## src/rtl/alarm_siren_ctrl_if.sv

```systemverilog
// alarm_siren_ctrl_if: alarm input, operator ack and siren/lamp/status outputs
interface alarm_siren_ctrl_if;
    logic       alarm_in;
    logic       ack;
    logic       siren;
    logic       lamp;
    logic [1:0] state;
    logic [7:0] event_count;
    modport master (output alarm_in, ack, input siren, lamp, state, event_count);
    modport slave (input alarm_in, ack, output siren, lamp, state, event_count);
endinterface

```

## src/rtl/alarm_siren_ctrl.sv

```systemverilog
// alarm_siren_ctrl: synchronized, debounced alarm latch driving a blinking siren and a steady lamp
module alarm_siren_ctrl #(
    parameter int DEBOUNCE_CYC  = 4,
    parameter int SIREN_HALF    = 8,
    parameter int SIREN_TIMEOUT = 64
) (
    input logic clk,
    input logic reset,
    alarm_siren_ctrl_if.slave bus
);
    localparam int DW = $clog2(DEBOUNCE_CYC + 1);
    localparam int HW = $clog2(SIREN_HALF + 1);
    localparam int TW = $clog2(SIREN_TIMEOUT + 1);
    typedef enum logic [1:0] {IDLE = 2'b00, PENDING = 2'b01, ALARM = 2'b10, SILENCED = 2'b11} state_t;
    state_t        state, state_nxt;
    logic          s1, alarm_s;
    logic [DW-1:0] cnt, cnt_nxt;
    logic [HW-1:0] half, half_nxt;
    logic [TW-1:0] tmo, tmo_nxt;
    logic          siren, siren_nxt, lamp, lamp_nxt;
    logic [7:0]    events, events_nxt;
    logic          confirm;
    always_ff @(posedge clk or posedge reset)
        if (reset) begin
            state   <= IDLE;
            s1      <= 1'b0;
            alarm_s <= 1'b0;
            cnt     <= '0;
            half    <= '0;
            tmo     <= '0;
            siren   <= 1'b0;
            lamp    <= 1'b0;
            events  <= '0;
        end else begin
            state   <= state_nxt;
            s1      <= bus.alarm_in;
            alarm_s <= s1;
            cnt     <= cnt_nxt;
            half    <= half_nxt;
            tmo     <= tmo_nxt;
            siren   <= siren_nxt;
            lamp    <= lamp_nxt;
            events  <= events_nxt;
        end
    // cnt is the debounce run in PENDING and the release run in SILENCED
    always_comb begin
        state_nxt  = state;
        cnt_nxt    = cnt;
        half_nxt   = half;
        tmo_nxt    = tmo;
        siren_nxt  = siren;
        lamp_nxt   = lamp;
        events_nxt = events;
        confirm    = alarm_s && ((state == IDLE && DEBOUNCE_CYC == 1) ||
                                 (state == PENDING && cnt == DW'(DEBOUNCE_CYC - 1)));
        case (state)
            IDLE: if (alarm_s) begin
                state_nxt = PENDING;
                cnt_nxt   = DW'(1);
            end
            PENDING: begin
                state_nxt = alarm_s ? PENDING : IDLE;
                cnt_nxt   = alarm_s ? cnt + 1'b1 : '0;
            end
            ALARM: begin
                half_nxt  = half == HW'(SIREN_HALF - 1) ? '0 : half + 1'b1;
                siren_nxt = half == HW'(SIREN_HALF - 1) ? ~siren : siren;
                tmo_nxt   = tmo + 1'b1;
                if (bus.ack || tmo == TW'(SIREN_TIMEOUT - 1)) begin
                    state_nxt = SILENCED;
                    siren_nxt = 1'b0;
                    cnt_nxt   = '0;
                end
            end
            default: begin
                cnt_nxt = alarm_s ? '0 : cnt + 1'b1;
                if (!alarm_s && cnt == DW'(DEBOUNCE_CYC - 1)) begin
                    state_nxt = IDLE;
                    lamp_nxt  = 1'b0;
                    cnt_nxt   = '0;
                end
            end
        endcase
        if (confirm) begin
            state_nxt  = ALARM;
            cnt_nxt    = '0;
            half_nxt   = '0;
            tmo_nxt    = '0;
            siren_nxt  = 1'b1;
            lamp_nxt   = 1'b1;
            events_nxt = events == 8'hff ? events : events + 8'd1;
        end
    end
    assign bus.state       = state;
    assign bus.siren       = siren;
    assign bus.lamp        = lamp;
    assign bus.event_count = events;
endmodule

```

## src/flat_wrapper.sv

```systemverilog
// flat-port wrapper written by rule: the top's interface ports become plain ports
module alarm_siren_ctrl_flat 
#(
    parameter int DEBOUNCE_CYC  = 4,
    parameter int SIREN_HALF    = 8,
    parameter int SIREN_TIMEOUT = 64
)
  (clk, reset, bus_alarm_in, bus_ack, bus_siren, bus_lamp, bus_state, bus_event_count);
  alarm_siren_ctrl_if bus_i ();
  input logic clk;
  input logic reset;
  input wire logic [$bits(bus_i.alarm_in)-1:0] bus_alarm_in;
  input wire logic [$bits(bus_i.ack)-1:0] bus_ack;
  output wire logic [$bits(bus_i.siren)-1:0] bus_siren;
  output wire logic [$bits(bus_i.lamp)-1:0] bus_lamp;
  output wire logic [$bits(bus_i.state)-1:0] bus_state;
  output wire logic [$bits(bus_i.event_count)-1:0] bus_event_count;
  assign bus_i.alarm_in = bus_alarm_in;
  assign bus_i.ack = bus_ack;
  assign bus_siren = bus_i.siren;
  assign bus_lamp = bus_i.lamp;
  assign bus_state = bus_i.state;
  assign bus_event_count = bus_i.event_count;
  alarm_siren_ctrl #(.DEBOUNCE_CYC(DEBOUNCE_CYC), .SIREN_HALF(SIREN_HALF), .SIREN_TIMEOUT(SIREN_TIMEOUT)) u_core (.clk(clk), .reset(reset), .bus(bus_i));
endmodule
```

## config.mk

```make
export PLATFORM = ihp-sg13g2
export DESIGN_NAME = alarm_siren_ctrl_flat
export DESIGN_NICKNAME = d
export VERILOG_FILES = /design/src/rtl/alarm_siren_ctrl_if.sv /design/src/rtl/alarm_siren_ctrl.sv /design/src/flat_wrapper.sv
export SDC_FILE = /design/constraint.sdc
export NUM_CORES = 1
export LEC_CHECK = 0
export BUFFER_PORTS_ARGS = -buffer_cell sg13g2_buf_2
export CORE_MARGIN = 20
export CORE_UTILIZATION = 55
export DETAILED_ROUTE_END_ITERATION = 16
export PLACE_DENSITY = 0.76
export SLEW_MARGIN = 20
export SYNTH_ARGS = -nofsm -noshare
export SYNTH_HDL_FRONTEND = slang
export SYNTH_SLANG_ARGS = --single-unit
```

## constraint.sdc

```tcl
create_clock -name clk -period 2.7 [get_ports clk]
set_input_delay 0.27 -clock clk [delete_from_list [all_inputs] [get_ports clk]]
set_output_delay 0.27 -clock clk [all_outputs]
set_load 0.05 [all_outputs]
```

==> flow_summary.json, run 1 <==
{
  "endpoint": "u_core.tmo[6]",
  "clk_path_buf_depth": 2,
  "grt_pass1_vias": 1062,
  "antenna_found_initial": 0,
  "wl_per_cell_um": 22.9,
  "postCtsSetupBuffers": 0,
  "syn_inst": 134,
  "fin_worst_skew_ps": 2.80,
  "grt_pass1_wl_um": 6180,
  "required_ps": 2800,
  "syn_area_per_cell_um2": 18.2,
  "synthSimpleGateAreaFrac_pct": 22.9,
  "die_y_um": 107,
  "wl_metal4_um": 53,
  "crit_path_start_kind": "flop",
  "wirelength_um": 3650,
  "ctsHtreeMaxLevel": 2,
  "p_per_area_nw_per_um2": 429,
  "worst_slew_pin_slew_ps": 365,
  "drt-metal2-wl_um": 1880,
  "startpoint": "u_core.cnt[0]",
  "finalCritPeriodShare_pct": 45.5,
  "slew_headroom_pct": 85.4,
  "p_leak_nw": 96.0,
  "yosysMostFrequentCell": "dfrbpq_1",
  "cts.clk_slew.worst_paths_ps": 80,
  "status": "complete, no violations",
  "ys_types": 30,
  "grt_usage_pct": 5.03,
  "hold_path_class": "input port to flop",
  "yosysTopAreaCellShare_pct": 56.4,
  "final_max_slew_viol_count": 0,
  "first_pass_iters": 4,
  "grt_max_degree": 9,
  "n_antenna_cell": 0,
  "cap_violations": 0,
  "fin_util_pct": 65.7,
  "crit_slowest_cell": "nor4_2",
  "cp_max_fo": 8,
  "die-area_um2": 11300,
  "fin_crit_ps": 1230,
  "crit_path_cell_trace": "nand2_2 -> nor4_2 -> buf_1 -> nor2_1 -> mux2_1",
  "postRouteAntennaNets": 0,
  "critical_path_class": "flop to flop",
  "synth_area_leaders": "dfrbpq_1 56%, nor2_1 3.6%, xnor2_1 3.6%",
  "peakVddDrop_mv": 6.44,
  "num_vias": 1008,
  "rows": 16,
  "synth_area_um2": 2430,
  "ys.warnings.count": 1,
  "arrival_ps": 1330,
  "cts-root-buf": "buf_2",
  "nNetsFinal": 165,
  "synth.area.mux_share_pct": 1.49,
  "synth-compound-area-share_pct": 7.98,
  "initial_core_util_pct": 60.7,
  "yosysTopAreaCell": "dfrbpq_1",
  "power_mw": 1.13,
  "clock-sinks": 28,
  "r2r-end": "u_core.tmo[6]",
  "r2r_cells": 5,
  "drc": 0,
  "cts_buffers": 5,
  "die_x_um": 107,
  "synthTopCellsByCount": "28 x dfrbpq_1, 12 x nor2_1, 11 x inv_1",
  "yosys.area_share.xor_xnor_pct": 7.16,
  "critPathMaxStageDelay_ps": 340,
  "tapCellCount": 0,
  "grt_setup_unrepaired": "no",
  "gp_congestion": 0.501,
  "viasPerCell": 6.34,
  "ys_seq_elements": 28,
  "syn_to_final_growth_pct": 8.20,
  "critPathCaptureType": "flop",
  "coreArea_um2": 4010,
  "cts_resized": 0,
  "ios": 16,
  "fmax_ghz": 0.815,
  "drive_above_1_share_pct": 17.0,
  "ys_seq_area_share_pct": 56.4,
  "cts_tree": "done",
  "dr_wl_metal3_um": 1710,
  "setup_violations": 0,
  "drtIter0Drc": 41,
  "hold_viol_final": 0,
  "ff2ff_setup_slack_ps": 1470,
  "drv_fanout": 0,
  "hpwl_um": 2810,
  "synth_comb_area_leader": "simple AND/OR/NAND/NOR gates",
  "syn-num-nets": 138,
  "reg2reg_from": "u_core.cnt[0]",
  "overflow": 0,
  "ctsHoldBuffers": 0,
  "hold_depth": 1,
  "clkLatencyLatePin_ps": 210,
  "finalSetupTns_ps": 0,
  "portBuffers": 15,
  "synth_flop_cell": "dfrbpq_1"
}
==> worst min-delay path by stage <==
| stage | start | endpoint | slack [ps] |
|---|---|---|---|
| 2_1_floorplan | u_core.s1 | u_core.alarm_s | 180 |
| 4_1_cts | bus_alarm_in | u_core.s1 | 130 |
| 3_5_place_dp | u_core.s1 | u_core.alarm_s | 200 |
| 5_1_grt | bus_alarm_in | u_core.s1 | 110 |
| 3_3_place_gp | u_core.s1 | u_core.alarm_s | 190 |
| 6_report | bus_alarm_in | u_core.s1 | 140 |
==> sequential cells by signal, indices dropped and copies added (netlist names) <==
register                count
u_core.bus.event_count      8
u_core.tmo                  7
u_core.half                 4
u_core.cnt                  3
u_core.bus.state            2
u_core.alarm_s              1
u_core.bus.lamp             1
u_core.bus.siren            1
u_core.s1                   1
==> cell usage in the layout, fill, tap and decap left out <==
| cell | count |
|---|---|
| a21o_1 | 1 |
| a21oi_1 | 8 |
| a221oi_1 | 1 |
| a22oi_1 | 2 |
| and2_1 | 1 |
| and3_2 | 1 |
| buf_1 | 7 |
| buf_2 | 20 |
| dfrbpq_1 | 28 |
| inv_1 | 11 |
| inv_2 | 1 |
| mux2_1 | 2 |
| nand2_1 | 9 |
| nand2_2 | 1 |
| nand2b_1 | 3 |
| nand2b_2 | 1 |
| nand3_1 | 3 |
| nand3b_1 | 5 |
| nand4_1 | 5 |
| nor2_1 | 12 |
| nor2b_1 | 1 |
| nor3_1 | 9 |
| nor4_1 | 2 |
| nor4_2 | 1 |
| o21ai_1 | 8 |
| or2_2 | 1 |
| or3_1 | 2 |
| or3_2 | 1 |
| xnor2_1 | 6 |
| xor2_1 | 6 |
==> layer usage <==
metal	vias to the layer above	GRT usage (%)	part of all wire, %
Metal5	-	0	0
Metal4	0	0	1.5
Metal3	8	8.49	47
Metal2	468	12.0	52
Metal1	532	-	-
==> worst max-delay path: cells and delay by family, from the launching register on <==
kind	cells	cell delay [ps]
DFF	1	250
and+or+nand+nor	3	520
buffers and inverters	1	240
muxes	1	110
==> stage by stage <==
step                instances  setup slack, ps  hold WS [ps]  cell area [um2]
CTS                       159             1480           132             2630
global placement          154             1520           185             2590
global route              159             1370           105             2630
floorplan                 134             1560           184             2430
detailed placement        154             1500           196             2590
finish                    159             1470           138             2630
==> logic make-up (layout without fill, tap and decap cells) <==
kind of cell / count (synthesis) / after routing
buffers and inverters: 14 / 39
DFF: 28 / 28
muxes: 2 / 2
and+or+nand+nor: 58 / 58
xor gates and xnor gates: 12 / 12
AOI/OAI and AO/OA: 20 / 20
==> report_power, final <==
| group | total, mW | switching (mW) | internal [mW] |
|---|---|---|---|
| combinational | 0.261 | 0.164 | 0.0967 |
| clock | 0.120 | 0.0824 | 0.0374 |
| sequential | 0.750 | 0.0630 | 0.687 |
==> final cells by class <==
type / instances / area, um2
multi-input combinational: 92 / 962
sequential: 28 / 1370
clock buffer: 5 / 45.4
timing repair buffer: 22 / 187
inverter: 12 / 67.1
fill: 203 / 1370
Power figures use the tool's default switching activity.
==> run 2: changes to the inputs <==
Clock period 2.7 ns to 1.3 ns, I/O delays scaled along.
==> run 2 against run 1 <==
Against the previous run:
- combinational power grew 110%
- clock skew grew 4.9 ps
- non-clock buffer count grew 2
- utilization grew 0.59 points
- hold slack gained 24 ps
- critical endpoint is now u_core.tmo[2]
- maximum frequency grew 13%
- first-iteration DRC count grew 7.3%
- highest routed layer unchanged
- sequential share of layout area shrank 0.46 points
==> flow_summary.json, run 2 (synthesis results as in run 1) <==
{
  "fin_worst_skew_ps": 7.75,
  "num_vias": 986,
  "crit_path_start_kind": "flop",
  "worst_slew_pin_slew_ps": 234,
  "instances_no_fill": 161,
  "n_antenna_cell": 0,
  "cts-root-buf": "buf_2",
  "required_ps": 1390,
  "critPathCaptureType": "flop",
  "die_y_um": 107,
  "hold_depth": 4,
  "clock-sinks": 28,
  "final_max_slew_viol_count": 0,
  "wl_per_cell_um": 22.4,
  "postRouteAntennaNets": 0,
  "p_leak_nw": 95.7,
  "viasPerCell": 6.12,
  "cap_violations": 0,
  "antenna_found_initial": 0,
  "drc": 0,
  "hold_path_class": "input port to flop",
  "p_per_area_nw_per_um2": 884,
  "grt_setup_unrepaired": "no",
  "arrival_ps": 1180,
  "cts_tree": "done",
  "gp_congestion": 0.495,
  "die_x_um": 107,
  "slew_headroom_pct": 90.7,
  "clk_path_buf_depth": 2,
  "grt_usage_pct": 4.84,
  "critPathMaxStageDelay_ps": 260,
  "hpwl_um": 2820,
  "crit_slowest_cell": "dfrbpq_1",
  "finalSetupTns_ps": 0,
  "r2r_cells": 5,
  "drtIter0Drc": 44,
  "largest_reg_flops": 8,
  "wirelength_um": 3610,
  "cp_common_cell": "buf_1",
  "hold_viol_final": 0,
  "final_common_cell": "dfrbpq_1",
  "grt_pass1_wl_um": 5950,
  "nNetsFinal": 167,
  "finalCritPeriodShare_pct": 83.4,
  "grt_max_degree": 9,
  "grt_pass1_vias": 1001,
  "seqCellArea_um2": 1370,
  "power_mw": 2.35,
  "fmax_ghz": 0.922,
  "post_dp_cell_area_um2": 2590,
  "critical_path_class": "flop to flop",
  "ff2ff_setup_slack_ps": 220,
  "min_from": "bus_ack",
  "reg2reg_from": "u_core.cnt[0]",
  "cts.clk_slew.worst_paths_ps": 80,
  "syn_to_final_growth_pct": 9.17,
  "initial_core_util_pct": 60.7,
  "post-route-worst-setup-slack_ps": 215,
  "drv_fanout": 0,
  "final_cell_mix": "28 x dfrbpq_1, 20 x buf_2, 12 x nor2_1, 11 x inv_1",
  "fin_area_um2": 2660,
  "first_pass_iters": 4,
  "crit_path_cell_trace": "nand2_2 -> nor4_2 -> buf_1 -> buf_1 -> a21oi_1",
  "fillCellCount": 202,
  "multiInputGateArea_um2": 962,
  "portBuffers": 15,
  "whs_ps": 162,
  "fin_crit_ps": 1080,
  "rows": 16,
  "r2r-end": "u_core.tmo[2]",
  "min_to": "u_core.bus.siren",
  "overflow": 0,
  "fin_util_pct": 66.3,
  "tapCellCount": 0,
  "cts_buffers": 5,
  "peakVddDrop_mv": 13.4,
  "clkLatencyLatePin_ps": 210,
  "ctsHtreeMaxLevel": 2,
  "cp_max_fo": 8,
  "coreArea_um2": 4010,
  "status": "complete, no violations",
  "ios": 16,
  "dp.cells": 155,
  "setup_violations": 0,
  "die-area_um2": 11300,
  "dp_slack_ps": 239,
  "drive_above_1_share_pct": 16.8
}
[run 2: area by class of cell]
cell class                 count  share of cell area [%]
sequential                    28                    51.6
multi-input combinational     92                    36.2
timing repair buffer          24                    7.92
inverter                      12                    2.53
clock buffer                   5                    1.71
[run 2: worst max-delay path by stage]
stage,from,endpoint,slack [ps]
global route,u_core.cnt[0],u_core.half[2],130
finish,u_core.cnt[0],u_core.tmo[2],220
global placement,u_core.bus.event_count[2],u_core.bus.event_count[6],310
detailed placement,u_core.cnt[0],u_core.tmo[3],240
floorplan,u_core.bus.state[0],u_core.bus.event_count[6],160
CTS,u_core.cnt[0],u_core.tmo[3],210
[run 2: layer usage]
| metal | vias to the layer above | wire length [um] | track usage, % |
|---|---|---|---|
| Metal2 | 432 | 1910 | 12.0 |
| Metal4 | 0 | 68 | 0 |
| Metal5 | - | 0 | 0 |
| Metal1 | 537 | - | - |
| Metal3 | 17 | 1630 | 7.83 |
[run 2: power breakdown]
part	switching, mW	internal, mW	total [mW]
registers	0.135	1.43	1.56
clock network	0.164	0.0775	0.241
logic	0.343	0.203	0.546
total	0.642	1.71	2.35
[run 2: repair_timing]
item                      4_1_cts  5_1_grt
gates resized for setup         0        0
hold endpoints to repair        1        0
setup buffers                   0        0
hold buffers                    1        0
[run 2: critical path: cells and delay by family, from the launching register on]
| family | cells | cell delay, ps |
|---|---|---|
| AO/OA/AOI/OAI | 1 | 70 |
| buffers and inverters | 2 | 360 |
| flip-flops | 1 | 260 |
| AND/OR/NAND/NOR | 2 | 270 |
==> run 3: changes to the inputs <==
Settings changed: CORE_UTILIZATION 55 to 51, PLACE_DENSITY 0.76 to 0.74.
Clock period 1.3 ns to 0.87 ns, I/O delays scaled along.
==> run 3 against run 2 <==
Against the previous run:
- the flow now finishes with violations (negative setup slack)
- global-route usage increased by 0.50 points
- routed wire length increased by 26%
- maximum frequency increased by 15%
- combinational power increased by 130%
- final cell count increased by 25%
- cell area increased by 23%
- utilization increased by 7.8 points
- critical path depth increased by 1
- hold slack got worse by 67 ps
- power increased by 70%
- sequential power increased by 49%
==> flow_summary.json, run 3 (synthesis results as in run 1) <==
{
  "post-route-worst-setup-slack_ps": -73.7,
  "ctsHtreeMaxLevel": 2,
  "num_vias": 1194,
  "grt_pass1_vias": 1208,
  "fmax_ghz": 1.06,
  "arrival_ps": 1050,
  "clock-sinks": 28,
  "cts.clk_slew.worst_paths_ps": 80,
  "cap_violations": 0,
  "p_per_area_nw_per_um2": 1220,
  "final_common_cell": "buf_1",
  "drive_above_1_share_pct": 37.3,
  "fin_crit_ps": 944,
  "critPathCaptureType": "flop",
  "rows": 17,
  "coreArea_um2": 4410,
  "die_x_um": 109,
  "grt_usage_pct": 5.34,
  "nNetsFinal": 204,
  "fin_worst_skew_ps": 13.7,
  "grt_max_degree": 9,
  "initial_core_util_pct": 55.2,
  "gp_congestion": 0.510,
  "dp_slack_ps": -74.5,
  "finalCritPeriodShare_pct": 108,
  "violations": "negative setup slack",
  "postRouteAntennaNets": 0,
  "peakVddDrop_mv": 6.80,
  "die-area_um2": 11900,
  "wirelength_um": 4560,
  "antenna_found_initial": 0,
  "largest_reg_flops": 8,
  "slew_headroom_pct": 91.5,
  "drtIter0Drc": 72,
  "cts-root-buf": "buf_2",
  "post_dp_cell_area_um2": 2870,
  "drc": 0,
  "status": "finished, violations left",
  "first_pass_iters": 4,
  "hpwl_um": 3260,
  "clkLatencyLatePin_ps": 230,
  "setup_violations": 24,
  "fin_util_pct": 74.1,
  "final_cell_mix": "34 x buf_1, 25 x buf_2, 16 x dfrbpq_1, 12 x dfrbpq_2, 11 x inv_1",
  "clk_path_buf_depth": 2,
  "required_ps": 980,
  "fin_area_um2": 3270,
  "wl_per_cell_um": 22.7,
  "hold_path_class": "input port to flop",
  "ff2ff_setup_slack_ps": -70,
  "die_y_um": 109,
  "n_antenna_cell": 0,
  "worst_slew_pin_slew_ps": 212,
  "power_mw": 3.99,
  "crit_path_start_kind": "flop",
  "portBuffers": 15,
  "cts_tree": "done",
  "cp_max_fo": 4,
  "grt_setup_unrepaired": "yes",
  "tapCellCount": 0,
  "cts_buffers": 5,
  "ios": 16,
  "overflow": 0,
  "p_leak_nw": 99.1,
  "hold_viol_final": 0,
  "viasPerCell": 5.94,
  "whs_ps": 94.5,
  "drv_fanout": 0,
  "grt_pass1_wl_um": 7030,
  "critical_path_class": "flop to flop",
  "syn_to_final_growth_pct": 34.4,
  "final_max_slew_viol_count": 0
}
==> run 3: changes by cell type in the layout (fill, tap and decap cells not counted), sizes merged <==
cell  before  now
buf       28   68
==> run 3: through the flow <==
stage               setup TNS (ps)  std cells
CTS                           -630        196
floorplan                     -991        134
detailed placement            -743        180
global route                 -2140        201
global placement             -90.0        180
finish                        -848        201
==> run 3: power by group <==
part | internal [mW] | total, mW | switching (mW)
Sequential | 2.15 | 2.32 | 0.172
Combinational | 0.563 | 1.24 | 0.678
Clock | 0.154 | 0.427 | 0.273
==> run 3: worst max-delay path, stage by stage (launching register included) <==
cell and delay [ps]:
dfrbpq_2 220, buf_8 80, nand3b_1 110, buf_2 120, nor4_2 110, xnor2_1 130
nor2_1 50
==> run 3: what timing repair did <==
item / 4_1_cts / 5_1_grt
resized for setup: 13 / 23
setup endpoints to repair: 22 / 25
endpoints found under the hold margin: 1 / 0
hold buffers: 1 / 0
pin swaps: 8 / 8
setup buffers: 7 / 5
==> run 3: cell type report <==
type / count / area (um2)
Fill cell: 170 / 1140
Inverter: 12 / 67.1
Sequential cell: 28 / 1390
Timing Repair Buffer: 61 / 657
Multi-Input combinational cell: 92 / 1090
Clock buffer: 8 / 67.1
==> run 3: path summary, 6_finish.rpt <==
path / from / cells after the start / to
max: u_core.bus.state[0] / 6 / u_core.tmo[5]
min: bus_ack / 4 / u_core.cnt[2]
max reg2reg: u_core.bus.state[0] / 6 / u_core.tmo[5]
min reg2reg: u_core.s1 / 0 / u_core.alarm_s
max in group asynchronous: reset / 3 / u_core.tmo[5]
min in group asynchronous: reset / 2 / u_core.bus.event_count[6]
==> run 3: metal layers <==
layer | wire length (um) | GRT usage, % | vias up
Metal1 | - | - | 617
Metal2 | 2620 | 14.1 | 555
Metal3 | 1830 | 8.03 | 22
Metal4 | 108 | 0 | 0
Metal5 | 0 | 0 | -
